## src/rtl/sram_stream_reader.sv

```systemverilog
// sram_stream_reader: burst read client for the dual-port SRAM wrapper.
// Issues one read per cycle while output credit allows. It absorbs the
// 1-cycle SRAM read latency and presents the words as a valid/ready stream
// through a small FIFO.
// Optional feature macro: SRAM_STREAM_READER_STRIDE_EN adds a `stride` port.
// It sets the address step, which is otherwise fixed at 1.
//
// Handshake: a word moves downstream in any cycle where out_valid and
// out_ready are both high. out_valid never depends on out_ready, and
// out_data holds steady while out_valid is high and out_ready is low.
`timescale 1ns/1ps
module sram_stream_reader #(
   parameter int DATA_WIDTH = 32,
   parameter int ADDR_WIDTH = 8,
   parameter int FIFO_DEPTH = 4
) (
   input  logic                  clk,
   input  logic                  rst,
   input  logic                  start,
   input  logic [ADDR_WIDTH-1:0] base_addr,
   input  logic [ADDR_WIDTH:0]   length,
`ifdef SRAM_STREAM_READER_STRIDE_EN
   input  logic [ADDR_WIDTH-1:0] stride,
`endif
   output logic                  busy,
   output logic                  done,
   output logic                  mem_csb,
   output logic [ADDR_WIDTH-1:0] mem_addr,
   input  logic [DATA_WIDTH-1:0] mem_dout,
   output logic [DATA_WIDTH-1:0] out_data,
   output logic                  out_valid,
   input  logic                  out_ready
);

   localparam int PW = (FIFO_DEPTH > 1) ? $clog2(FIFO_DEPTH) : 1;
   localparam int CW = $clog2(FIFO_DEPTH + 1);
   localparam int SW = CW + 2;
   localparam logic [ADDR_WIDTH:0]   LEN_ONE  = {{ADDR_WIDTH{1'b0}}, 1'b1};
   localparam logic [ADDR_WIDTH:0]   LEN_ZERO = '0;
   localparam logic [ADDR_WIDTH-1:0] ADDR_ONE = {{(ADDR_WIDTH-1){1'b0}}, 1'b1};

   typedef enum logic [1:0] {S_IDLE, S_READ, S_DRAIN} state_t;

   state_t                state_q, state_d;
   logic                  launch, issue, finish, zero_burst;
   logic                  csb_q, rvalid_q, done_q;
   logic [ADDR_WIDTH-1:0] addr_q, next_addr_q, step_in, step_q;
   logic [ADDR_WIDTH:0]   req_left_q, xfer_left_q;
   logic [DATA_WIDTH-1:0] fifo_mem [FIFO_DEPTH];
   logic [PW-1:0]         wr_ptr_q, rd_ptr_q;
   logic [CW-1:0]         count_q;
   logic                  pop, credit_ok;
   logic [SW-1:0]         credit_sum;

   assign busy      = (state_q != S_IDLE);
   assign done      = done_q;
   assign mem_csb   = csb_q;
   assign mem_addr  = addr_q;
   assign out_valid = (count_q != '0);
   assign out_data  = fifo_mem[rd_ptr_q];
   assign pop       = out_valid & out_ready;

   // Words already held, plus the word landing now, plus the request on the
   // SRAM port this cycle, must leave room for one more request.
   assign credit_sum = SW'(count_q) + SW'(rvalid_q) + SW'(csb_q) - SW'(pop);
   assign credit_ok  = (credit_sum < SW'(FIFO_DEPTH));

`ifdef SRAM_STREAM_READER_STRIDE_EN
   assign step_in = stride;
   // Capture the burst stride at launch.
   always_ff @(posedge clk or posedge rst) begin
      if (rst)         step_q <= '0;
      else if (launch) step_q <= stride;
   end
`else
   assign step_in = ADDR_ONE;
   assign step_q  = ADDR_ONE;
`endif

   function automatic logic [PW-1:0] ptr_inc(input logic [PW-1:0] p);
      return (p == PW'(FIFO_DEPTH - 1)) ? '0 : p + PW'(1);
   endfunction

   // State register.
   always_ff @(posedge clk or posedge rst) begin
      if (rst) state_q <= S_IDLE;
      else     state_q <= state_d;
   end

   // Next-state logic and per-cycle launch/issue/finish decisions.
   always_comb begin
      state_d    = state_q;
      launch     = 1'b0;
      issue      = 1'b0;
      finish     = 1'b0;
      zero_burst = 1'b0;
      case (state_q)
         S_IDLE: begin
            if (start) begin
               if (length != LEN_ZERO) begin
                  launch  = 1'b1;
                  state_d = S_READ;
               end else begin
                  zero_burst = 1'b1;
               end
            end
         end
         S_READ: begin
            if (req_left_q == LEN_ZERO) begin
               state_d = S_DRAIN;
            end else if (credit_ok) begin
               issue = 1'b1;
               if (req_left_q == LEN_ONE) state_d = S_DRAIN;
            end
         end
         S_DRAIN: begin
            if (pop && (xfer_left_q == LEN_ONE)) begin
               finish  = 1'b1;
               state_d = S_IDLE;
            end
         end
         default: state_d = S_IDLE;
      endcase
   end

   // SRAM request port, burst counters and done pulse.
   // The first request goes out on the start edge so the address appears the next cycle.
   always_ff @(posedge clk or posedge rst) begin
      if (rst) begin
         csb_q       <= 1'b0;
         addr_q      <= '0;
         next_addr_q <= '0;
         req_left_q  <= '0;
         xfer_left_q <= '0;
         rvalid_q    <= 1'b0;
         done_q      <= 1'b0;
      end else begin
         rvalid_q <= csb_q;
         done_q   <= finish | zero_burst;
         if (launch) begin
            csb_q       <= 1'b1;
            addr_q      <= base_addr;
            next_addr_q <= base_addr + step_in;
            req_left_q  <= length - LEN_ONE;
         end else if (issue) begin
            csb_q       <= 1'b1;
            addr_q      <= next_addr_q;
            next_addr_q <= next_addr_q + step_q;
            req_left_q  <= req_left_q - LEN_ONE;
         end else begin
            csb_q <= 1'b0;
         end
         if (launch)
            xfer_left_q <= length;
         else if (pop && (state_q != S_IDLE))
            xfer_left_q <= xfer_left_q - LEN_ONE;
      end
   end

   // Output FIFO: returning SRAM data is pushed unconditionally, and the credit check keeps it from overflowing.
   always_ff @(posedge clk or posedge rst) begin
      if (rst) begin
         for (int i = 0; i < FIFO_DEPTH; i++) fifo_mem[i] <= '0;
         wr_ptr_q <= '0;
         rd_ptr_q <= '0;
         count_q  <= '0;
      end else begin
         if (rvalid_q) begin
            fifo_mem[wr_ptr_q] <= mem_dout;
            wr_ptr_q           <= ptr_inc(wr_ptr_q);
         end
         if (pop) rd_ptr_q <= ptr_inc(rd_ptr_q);
         count_q <= count_q + CW'(rvalid_q) - CW'(pop);
      end
   end

endmodule
```

## config.mk

```make
export PLATFORM = ihp-sg13g2
export DESIGN_NAME = sram_stream_reader
export DESIGN_NICKNAME = d
export VERILOG_FILES = /design/src/rtl/sram_stream_reader.sv
export SDC_FILE = /design/constraint.sdc
export NUM_CORES = 1
export LEC_CHECK = 0
export BUFFER_PORTS_ARGS = -buffer_cell sg13g2_buf_2
export CAP_MARGIN = 20
export CORE_MARGIN = 25
export CORE_UTILIZATION = 33
export DETAILED_ROUTE_END_ITERATION = 10
export PLACE_DENSITY = 0.63
export SYNTH_ARGS = -nofsm -noshare
export SYNTH_HDL_FRONTEND = slang
export SYNTH_SLANG_ARGS = --single-unit
export TNS_END_PERCENT = 30
```

## constraint.sdc

```tcl
create_clock -name clk -period 3.98 [get_ports clk]
set_clock_uncertainty 0.15 [all_clocks]
set_input_delay 0 -clock clk [delete_from_list [all_inputs] [get_ports clk]]
set_output_delay 0 -clock clk [all_outputs]
set_load 0.03 [all_outputs]
```

After elaboration in Yosys (flattened, before gate mapping)
Index checks and enable logic that the tools add are counted.

Input bits: 53. Flip-flop bits (word level): 174. Logic and storage cells: 93. Output and inout bits: 44.

Muxes and demuxes: 36. $add $sub $neg: 12. Bitwise logic cells: 4. Reductions and logical operators: 11. Eq/ne operators: 11. Magnitude comparators: 4.

Operators with widths (count): 128-bit bitwise mux (1); 32-bit two-way mux (3); 32-bit binary-select mux with 2-bit select (1); 32-bit demux with 2-bit select (1); 9-bit two-way mux (4); 8-bit two-way mux (4); 9-bit by 1-bit subtractor with 9-bit output, second input constant (3); 9-bit by 1-bit == test with 1-bit output, second input constant (2); 8-bit by 1-bit adder with 8-bit output, second input constant (2); 2-bit two-way mux (8); 1-bit two-way mux (13); 9-bit zero test (1); 9-bit nonzero test (1); 2-bit == test, second input constant (3); 3-bit >= comparator, second input constant (2); 2-bit != test, second input constant (3); 3-bit != test, second input constant (2); 2-bit inverter with 3-bit output (2); 2-bit case mux with 3 select lines (1); 2-bit nonzero test (3); 4-bit by 1-bit adder with 5-bit output (1); 5-bit by 3-bit less-than comparator with 1-bit output, second input constant (1); 5-bit AND reduction (1); 5-bit by 1-bit subtractor with 5-bit output (1); 11 further kinds (14).

Depth between registers and ports, before layout
Gate-level depths: netlist of the first run.

Depth in word-level cells: 9. Mapped depth: 10. Gate-level depth less buffers: 6.

Worst setup path after synthesis of the first run
OpenSTA, ideal clock, no wires.

Kind: reg2reg. Start point: register csb_q (netlist: mem_csb). End point: register req_left_q[7]. Setup time: 0.121 ns. Clock period less this slack: 1.321 ns. Path slack: 2.659 ns. Cell stages (with the launch flop): 9. Arrival time: 1.050 ns. Cell sequence: dfrbpq_1 -> or2_1 -> o21ai_1 -> and2_1 -> buf_4 -> o21ai_1 -> buf_4 -> and3_1 -> or3_1.

Cells in the longest elaborated chain, start to end: 7.

Ends and longest elaborated chain: start, declared (line 46) `logic csb_q, rvalid_q, done_q;`; start signal, assigned (line 130) `csb_q <= 1'b0;`; start signal, assigned (line 141) `csb_q <= 1'b1;`; start signal, assigned (line 146) `csb_q <= 1'b1;`; 4-bit by 1-bit adder with 5-bit output (line 65) `assign credit_sum = SW'(count_q) + SW'(rvalid_q) + SW'(csb_q) - SW'(pop);`; 5-bit by 1-bit subtractor with 5-bit output (line 65); 5-bit by 3-bit less-than comparator with 1-bit output (line 66) `assign credit_ok = (credit_sum < SW'(FIFO_DEPTH));`; 1-bit two-way mux (line 111) `end else if (credit_ok) begin`; 1-bit two-way mux (line 109) `if (req_left_q == LEN_ZERO) begin`; 1-bit two-way mux (line 97) `case (state_q)`; 2-bit nonzero test (no source line); end signal, assigned (line 144) `req_left_q <= length - LEN_ONE;`; end signal, assigned (line 149) `req_left_q <= req_left_q - LEN_ONE;`; end, declared (line 48) `logic [ADDR_WIDTH:0] req_left_q, xfer_left_q;`.

No other way between the ends. A chain may end at the register's enable or synchronous reset.

Final worst setup path of the first run
Start point: register rd_ptr_q[1]. End point: output out_data[18].

Cells in the longest elaborated chain, start to end: 4.

Ends and longest elaborated chain: start, declared (line 50) `logic [PW-1:0] wr_ptr_q, rd_ptr_q;`; start signal, assigned (line 172) `if (pop) rd_ptr_q <= ptr_inc(rd_ptr_q);`; 2-bit inverter with 3-bit output (implied by the code) (line 60) `assign out_data = fifo_mem[rd_ptr_q];`; 32-bit binary-select mux with 2-bit select (line 60); 32-bit two-way mux (implied by the code) (2 in a row) (line 60); end, declared (line 30) `output logic [DATA_WIDTH-1:0] out_data,`.

No other way between the ends. The select of a mux whose other input is x is not followed.

==> results.sh, run 1 <==
export IMPL_hold_viol_final=0
export IMPL_drtIter0Drc=240
export IMPL_final_nets=916
export IMPL_num_antenna_cells=0
export IMPL_slew_violations=0
export IMPL_clk_latency_ps=370
export IMPL_netSwitchingPower_mw=2.17
export IMPL_post_route_util=0.408
export IMPL_drive_gt1_frac=0.183
export IMPL_max_freq_mhz=509
export IMPL_layout_common_cells="174 x dfrbpq_1, 129 x mux2_1, 97 x buf_2"
export IMPL_outcome="complete, but fails checks"
export IMPL_taps=0
export IMPL_syn_area_um2=15200
export IMPL_avgSynthCellArea_um2=23.8
export IMPL_grt_pass1_vias=6283
export IMPL_swShare=0.259
export IMPL_gr_total_overflow=0
export IMPL_cts_tree="done"
export IMPL_port_buffers=96
export IMPL_power_share_clock=0.213
export IMPL_start_kind="register"
export IMPL_violations="fanout limit"
export IMPL_routed_wl_um=28400
export IMPL_dr_wl_metal4_um=255
export IMPL_vias_per_cell=6.40
export IMPL_netlist_cell_type_count=40
export IMPL_clkTransAtPathRegs_ps=30
export IMPL_cts_buffer_depth=3
export IMPL_synth_flop_cell="dfrbpq_1"
export IMPL_gp_congestion=0.539
export IMPL_yosysSeqAreaShare=0.561
export IMPL_post_cts_setup_buffer_count=0
export IMPL_ctsRootBufferMaster="buf_8"
export IMPL_synth_warnings=1
export IMPL_wl_metal2_um=14500
export IMPL_drt_first_pass_iters=4
export IMPL_grt_setup_unrepaired="false"
export IMPL_cp_data_required_time_ps=3830
export IMPL_fp_row_count=56
export IMPL_syn_inst=639
export IMPL_crit_path_end_kind="output port"
export IMPL_critical_path_max_fanout=8
export IMPL_critPathKind="register to output port"
export IMPL_num_vias=5596
export IMPL_drc=0
export IMPL_die_w_um=265
export IMPL_synth_fp_nets=692
export IMPL_wl_metal3_um=13600
export IMPL_period_minus_slack_ps=1960
export IMPL_drv_cap=0
export IMPL_final_common_cell="dfrbpq_1"
export IMPL_internal_power_mw=6.21
export IMPL_area_growth_pct=21.5
export IMPL_design_die_area_um2=70000
export IMPL_ir_worst_vdd_mv=6.45
export IMPL_drv_fanout=1
export IMPL_tightest_slew_ps=475
export IMPL_grt_pass1_wl_um=43900
export IMPL_dpl_hpwl_um=20700
export IMPL_fill_cells=2650
export IMPL_worst_hold_slack_ps=41.0
export IMPL_initial_utilization=0.335
export IMPL_arrival_ps=1810
export IMPL_die_y_um=265
export IMPL_avgRoutedWirePerCell_um=32.4
export IMPL_cts_sinks=174
export IMPL_antenna_found_initial=0
export IMPL_period_share=0.493
export IMPL_cts_htree_levels=5
export IMPL_synth_seq_cells=174
export IMPL_ant_nets=0
export IMPL_multi_input_area_um2=5960
export IMPL_ff_latch_area_um2=8520
export IMPL_seq_power_share=0.470
export IMPL_hold_class="input pin to register"
export IMPL_leakagePower_nw=1830
export IMPL_grt_usage=0.0545
export IMPL_ioPinCount=97
export IMPL_power_density_nw_per_um2=454
export IMPL_p_total_mw=8.38
export IMPL_tns_ps=0
export IMPL_p_comb_frac=0.317
export IMPL_core_area_um2=45300
export IMPL_cts_inserted_buffers=49
export IMPL_finalSetupViolCount=0
export IMPL_grt_max_degree=17
export IMPL_slew_headroom=0.811
## cells by family after synthesis
group,share of synthesized area
AOI/OAI and AO/OA,0.0476
buffers and inverters,0.0468
DFF,0.561
muxes,0.236
and+or+nand+nor,0.0834
xor gates and xnor gates,0.0258
## stage by stage
step	cells	setup WS [ps]	cell area, um^2
finish	875	2020	18500
global placement	756	2240	16000
floorplan	639	665	15200
global route	875	1880	18500
CTS	875	1980	18500
detailed placement	756	2190	16000
## final timing paths
path / startpoint / to / slack (ps) / depth (start not counted)
worst max register to register: state_q[0] / xfer_left_q[8] / 2130 / 8
min in group asynchronous: rst / xfer_left_q[3] / 250 / 3
max in group asynchronous: rst / fifo_mem[13] / 2290 / 8
worst min register to register: mem_csb / rvalid_q / 110 / 0
worst max-delay path: rd_ptr_q[1] / out_data[18] / 2020 / 4
worst min-delay path: base_addr[7] / mem_addr[7] / 40 / 4
## synthesized netlist by cell type (11+ instances only)
library cell / count / area share
dfrbpq_1: 174 / 0.56
mux2_1: 129 / 0.15
o21ai_1: 35 / 0.021
nand2_1: 34 / 0.016
mux4_1: 32 / 0.080
inv_1: 22 / 0.0079
nor2_1: 20 / 0.0096
a21oi_1: 17 / 0.010
xnor2_1: 16 / 0.015
buf_1: 15 / 0.0072
buf_2: 14 / 0.0084
a22oi_1: 13 / 0.0093
xor2_1: 11 / 0.011
## layer usage
layer	global-route usage	vias to the layer above	part of all wire
Metal3	0.0953	63	0.48
Metal5	0	-	0
Metal1	-	2926	-
Metal2	0.126	2607	0.51
Metal4	0	0	0.0090
## power by group through the flow
stage	Clock [mW]	Combinational, mW	Sequential [mW]
final	1.78	2.66	3.94
after global routing	1.89	2.88	4.01
after CTS	1.81	2.71	3.95
after detailed placement	0	2.66	3.96
after global placement	0	2.64	3.95
after floorplan	0	2.09	3.88
## what timing repair did
action | 4_1_cts | 5_1_grt
hold buffers | 56 | 0
hold endpoints to repair | 171 | 0
resized for setup | 0 | 0
## layout make-up
class,instances,share of cell area
Sequential cell,174,0.462
Clock buffer,49,0.0814
Clock inverter,14,0.00413
Timing Repair Buffer,220,0.123
Multi-Input combinational cell,396,0.323
Inverter,22,0.00648
## registers in the layout, summed over array words and instances, names as in the netlist, 2 cells and up
register and cells:
req_left_q 9, wr_ptr_q 2, state_q 2, count_q 3, mem_addr 8, xfer_left_q 9, rd_ptr_q 2, next_addr_q 8
fifo_mem 128
## worst max-delay path: stages, from the launching register on
cell	delay (ps)
dfrbpq_1	360
buf_1	310
buf_1	340
mux4_1	310
buf_2	120
Power figures use the tool's default switching activity.
==> run 2, diff against run 1 <==
- ABC_AREA: unset -> 1
- clock period: 3.98 -> 2 ns (I/O delays scaled with it)
==> run 2 against run 1 <==
Net effect: the run still ends with fanout limit unresolved; register-to-register slack lost 1900 ps; critical path depth grew 19; worst setup slack lost 1900 ps; critical endpoint is now req_left_q[7]; sequential share of layout area shrank 1.5 points; highest routed layer unchanged; largest power group unchanged; critical path type is now input pin to register; clock power grew 100%; worst hold slack gained 32 ps; non-clock buffer count grew 75; largest cell class unchanged.
==> results.sh, run 2 <==
export IMPL_avgRoutedWirePerCell_um=25.2
export IMPL_timing_critical_path_max_delay_family="buffers and inverters"
export IMPL_hold_class="register to register"
export IMPL_crit_chain="dlygate4sd3_1, buf_2, nor2_2, nand4_1, nor3_2, buf_1, buf_1, buf_1, buf_1, buf_1, buf_1, buf_1, buf_1, buf_1, buf_1, buf_1, buf_1, inv_1, nor2_1, inv_1, a21oi_1, o21ai_1, o21ai_1"
export IMPL_cts_tree="done"
export IMPL_slew_headroom=0.844
export IMPL_drt_first_pass_iters=4
export IMPL_netlist_cell_type_count=26
export IMPL_num_antenna_cells=0
export IMPL_tns_ps=0
export IMPL_dpl_hpwl_um=24000
export IMPL_placedInstanceArea_um2=16400
export IMPL_yosysMostFrequentCell="nand2_1"
export IMPL_synth_warnings=1
export IMPL_drive_gt1_frac=0.140
export IMPL_fp_row_count=56
export IMPL_hold_viol_final=0
export IMPL_stdcell_count=1262
export IMPL_synthTopCellsByArea="dfrbpq_1 57%, nand2_1 12%, o21ai_1 9.8%"
export IMPL_slew_violations=0
export IMPL_crit_path_end_kind="register"
export IMPL_die_w_um=264
export IMPL_ff_latch_area_um2=8530
export IMPL_antenna_found_initial=0
export IMPL_synth_fp_nets=1018
export IMPL_design_die_area_um2=69500
export IMPL_final_nets=1303
export IMPL_clk_latency_ps=380
export IMPL_drtIter0Drc=294
export IMPL_clkTransAtPathRegs_ps=30
export IMPL_core_area_um2=45100
export IMPL_taps=0
export IMPL_power_density_nw_per_um2=853
export IMPL_cts_inserted_buffers=49
export IMPL_layout_common_cells="252 x nand2_1, 173 x dfrbpq_1, 162 x o21ai_1"
export IMPL_top_register="fifo_mem"
export IMPL_ir_worst_vdd_mv=24.0
export IMPL_fill_cells=2786
export IMPL_cts_buffer_depth=3
export IMPL_drv_cap=0
export IMPL_drc=0
export IMPL_arrival_ps=1980
export IMPL_ctsRootBufferMaster="buf_8"
export IMPL_violations="fanout limit"
export IMPL_period_minus_slack_ps=1890
export IMPL_tightest_slew_ps=392
export IMPL_dp_cells=1129
export IMPL_synth_flop_cell="dfrbpq_1"
export IMPL_initial_utilization=0.334
export IMPL_start_kind="input pin"
export IMPL_port_buffers=96
export IMPL_syn_area_um2=15100
export IMPL_yosysTopAreaCellShare=0.566
export IMPL_crit_buf_inv=16
export IMPL_gr_total_overflow=0
export IMPL_gp_congestion=0.516
export IMPL_stdcell_area_um2=19100
export IMPL_finalSetupViolCount=0
export IMPL_leakagePower_nw=1740
export IMPL_p_total_mw=16.3
export IMPL_ioPinCount=97
export IMPL_grt_pass1_vias=7784
export IMPL_synth_seq_cells=174
export IMPL_synth_top_area_cell="dfrbpq_1"
export IMPL_vias_per_cell=5.81
export IMPL_drv_fanout=1
export IMPL_grt_pass1_wl_um=50100
export IMPL_syn_inst=965
export IMPL_critical_path_max_fanout=4
export IMPL_critPathKind="input pin to register"
export IMPL_routed_wl_um=31800
export IMPL_num_vias=7330
export IMPL_ant_nets=0
export IMPL_die_y_um=264
export IMPL_cts_sinks=174
export IMPL_multi_input_area_um2=5640
export IMPL_largestRegisters="fifo_mem x128, req_left_q x9, xfer_left_q x9"
export IMPL_cts_htree_levels=5
export IMPL_final_common_cell="nand2_1"
export IMPL_largest_reg_flops=128
export IMPL_max_freq_mhz=528
export IMPL_grt_usage=0.0609
export IMPL_grt_max_degree=17
export IMPL_max_stage_delay_ps=360
export IMPL_period_share=0.947
export IMPL_area_growth_pct=26.8
export IMPL_yosysSeqAreaShare=0.566
export IMPL_slowest_stage="dlygate4sd3_1"
export IMPL_cp_data_required_time_ps=2090
export IMPL_netlist_top_cells_count="252 x nand2_1, 174 x dfrbpq_1, 162 x o21ai_1, 93 x a21oi_1, 83 x inv_1"
export IMPL_avgSynthCellArea_um2=15.6
export IMPL_timing_critical_path_mode_cell="buf_1"
export IMPL_outcome="complete, but fails checks"
[run 2: layer usage]
layer	routed length [um]	GRT usage	up-vias
Metal5	0	0	-
Metal4	254	0	0
Metal3	15000	0.105	60
Metal2	16500	0.142	3347
Metal1	-	-	3923
[run 2: path summary, 6_finish.rpt]
check,startpoint,endpoint,slack [ps],cells after the start
worst max-delay path,length[0],req_left_q[7],110,23
worst min-delay path,mem_csb,rvalid_q,70,0
worst max register to register,xfer_left_q[0],xfer_left_q[7],200,14
max in group asynchronous,rst,fifo_mem[56],910,7
worst min register to register,mem_csb,rvalid_q,70,0
min in group asynchronous,rst,next_addr_q[5],250,4
[run 2: logic make-up after synthesis]
logic type             Yosys count  share of synthesized area
AND/OR/NAND/NOR                329                      0.167
AO/OA/AOI/OAI                  298                      0.186
flip-flops                     174                      0.566
buffers and inverters          145                     0.0616
XOR/XNOR                        14                     0.0135
multiplexers                     5                    0.00603
[run 2: timing repair]
| action | 4_1_cts | 5_1_grt |
|---|---|---|
| hold buffers | 57 | 0 |
| endpoints found under the setup margin | 0 | 24 |
| resized for setup | 0 | 17 |
| endpoints found under the hold margin | 190 | 0 |
| setup buffers | 0 | 14 |
[run 2: worst reg2reg max path, stage delays in order (launching register included)]
cell and delay (ps):
dfrbpq_2 210, nor2_2 100, nand2_1 90, nor2_1 70, inv_1 60, nor2_2 100, nand2_1 80, nor2_2 80
inv_1 40, nor2_1 90, nor2b_1 50, o21ai_1 40, nand2_1 60, a22oi_1 70, dlygate4sd3_1 380
[run 2: final cells by class]
type / instances / share of cell area
repair buffers: 295 / 0.150
inverters: 84 / 0.0242
multi-input cells: 646 / 0.296
flip-flops and latches: 174 / 0.447
clock inverters: 14 / 0.00399
clock buffers: 49 / 0.0788
[run 2: where the power goes]
| group | internal (mW) | switching (mW) |
|---|---|---|
| logic | 1.84 | 3.16 |
| registers | 7.09 | 0.627 |
| clock network | 2.40 | 1.17 |
[run 2: metrics by stage]
stage | util | setup slack, ps | hold WS, ps
floorplan | - | 138 | -50.6
global placement | 0.364 | 148 | 28.7
detailed placement | 0.364 | 59.8 | 36.5
CTS | 0.420 | 49.7 | 48.2
global route | 0.423 | -51.1 | 16.6
finish | 0.423 | 106 | 73.0
==> run 3, diff against run 2 <==
- ABC_AREA: 1 -> 0
- TNS_END_PERCENT: 30 -> 1
==> run 3 against run 2 <==
Net effect: the flow still finishes with violations (fanout limit); sequential power grew 2%; fmax grew 0.44%; worst hold slack lost 18 ps; worst setup slack gained 8.2 ps; count of clock-buffer cells in the layout is the same; combinational power grew 8.8%; core utilization shrank 0.81 points; critical path depth shrank 16; highest routed layer unchanged; die area grew 0.77%; clock power is essentially flat; final area shrank 1.5%; global-route usage shrank 0.51 points.
==> results.sh, run 3 (synthesis gave the netlist of run 1 again) <==
export IMPL_outcome="complete, but fails checks"
export IMPL_violations="fanout limit"
export IMPL_die_w_um=265
export IMPL_grt_pass1_wl_um=45000
export IMPL_max_stage_delay_ps=370
export IMPL_crit_path_end_kind="register"
export IMPL_ioPinCount=97
export IMPL_initial_utilization=0.335
export IMPL_drv_cap=0
export IMPL_hold_viol_final=0
export IMPL_start_kind="register"
export IMPL_ant_nets=0
export IMPL_gp_congestion=0.535
export IMPL_clk_latency_ps=370
export IMPL_post_route_util=0.415
export IMPL_max_freq_mhz=530
export IMPL_ctsRootBufferMaster="buf_8"
export IMPL_leakagePower_nw=1810
export IMPL_crit_buf_inv=2
export IMPL_clkTransAtPathRegs_ps=30
export IMPL_cts_tree="done"
export IMPL_period_minus_slack_ps=1890
export IMPL_top_register="fifo_mem"
export IMPL_cts_buffer_depth=3
export IMPL_slowest_stage="dlygate4sd3_1"
export IMPL_cts_sinks=174
export IMPL_stdcell_count=901
export IMPL_slew_violations=0
export IMPL_final_common_cell="dfrbpq_1"
export IMPL_design_die_area_um2=70000
export IMPL_dpl_hpwl_um=21000
export IMPL_routed_wl_um=29000
export IMPL_drive_gt1_frac=0.198
export IMPL_finalSetupViolCount=0
export IMPL_power_density_nw_per_um2=896
export IMPL_core_area_um2=45300
export IMPL_grt_setup_unrepaired="false"
export IMPL_pre_cts_ws_ps=383
export IMPL_largestRegisters="fifo_mem x128, req_left_q x9, xfer_left_q x9"
export IMPL_drtIter0Drc=212
export IMPL_taps=0
export IMPL_final_nets=942
export IMPL_dp_cells=772
export IMPL_tns_ps=0
export IMPL_tightest_slew_ps=430
export IMPL_antenna_found_initial=0
export IMPL_grt_usage=0.0558
export IMPL_fp_row_count=56
export IMPL_drt_first_pass_iters=4
export IMPL_crit_chain="or3_1, nand3_1, buf_1, or3_2, xor2_1, o21ai_1, dlygate4sd3_1"
export IMPL_period_share=0.943
export IMPL_drc=0
export IMPL_cts_htree_levels=5
export IMPL_rr_startpoint="count_q[2]"
export IMPL_grt_pass1_vias=6302
export IMPL_worstHoldPathCells=3
export IMPL_worst_r2r_path_depth=7
export IMPL_drv_fanout=1
export IMPL_die_y_um=265
export IMPL_arrival_ps=1990
export IMPL_hold_class="input pin to register"
export IMPL_gr_total_overflow=0
export IMPL_num_antenna_cells=0
export IMPL_slew_headroom=0.829
export IMPL_cts_inserted_buffers=49
export IMPL_reg2reg_setup_slack_ps=110
export IMPL_area_growth_pct=23.7
export IMPL_timing_critical_path_max_delay_family="simple AND/OR/NAND/NOR gates"
export IMPL_avgRoutedWirePerCell_um=32.2
export IMPL_vias_per_cell=6.24
export IMPL_layout_common_cells="174 x dfrbpq_1, 129 x mux2_1, 110 x buf_2"
export IMPL_worstReg2RegEnd="xfer_left_q[7]"
export IMPL_critPathKind="register to register"
export IMPL_hp_start="mem_dout[22]"
export IMPL_cp_data_required_time_ps=2100
export IMPL_grt_max_degree=17
export IMPL_port_buffers=96
export IMPL_largest_reg_flops=128
export IMPL_min_to="fifo_mem[118]"
export IMPL_num_vias=5625
export IMPL_critical_path_max_fanout=7
export IMPL_post_route_worst_setup_slack_ps=114
export IMPL_ir_worst_vdd_mv=6.65
## run 3: worst max path at each step
stage | start | end | slack, ps | depth (start not counted)
final | count_q[2] | xfer_left_q[7] | 110 | 7
after global routing | count_q[1] | xfer_left_q[7] | 60 | 7
after CTS | count_q[2] | xfer_left_q[6] | 100 | 7
after detailed placement | req_left_q[6] | next_addr_q[3] | 380 | 7
after global placement | req_left_q[6] | next_addr_q[3] | 440 | 7
after floorplan | rst | count_q[0] | 140 | 1
## run 3: timing repair
action	CTS	global route
hold endpoints to repair	188	6
hold buffers	61	3
setup endpoints to repair	0	1
setup buffers	0	2
resized for setup	0	0
## run 3: layout make-up
class	instances	area [um^2]
flip-flops and latches	174	8520
inverters	22	122
repair buffers	246	2610
clock inverters	14	76.2
fillers	2618	26500
clock buffers	49	1500
multi-input cells	396	5960
## run 3: worst reg2reg max path, stage delays in order, from the launching register on
cell and delay, ps:
dfrbpq_1 250, or3_1 210, nand3_1 260, buf_1 160, or3_2 200, xor2_1 100
o21ai_1 70, dlygate4sd3_1 370
## run 3: per-layer routing
metal	wire, um	GRT usage
Metal5	0	0
Metal4	153	0.000372
Metal3	13400	0.0928
Metal2	15500	0.134
## run 3: report_power, final
part | switching [mW] | internal (mW)
clock | 1.15 | 2.39
combinational | 2.48 | 2.96
sequential | 0.720 | 7.14
total | 4.35 | 12.5
## run 3: through the flow
step                total power [mW]  hold WS, ps  area, um^2
finish                          16.8         54.9       18800
global route                    17.7         1.96       18800
CTS                             17.0         14.7       18700
detailed placement              13.3         37.4       16200
global placement                13.2         30.8       16200
floorplan                       11.8        -54.4       15200
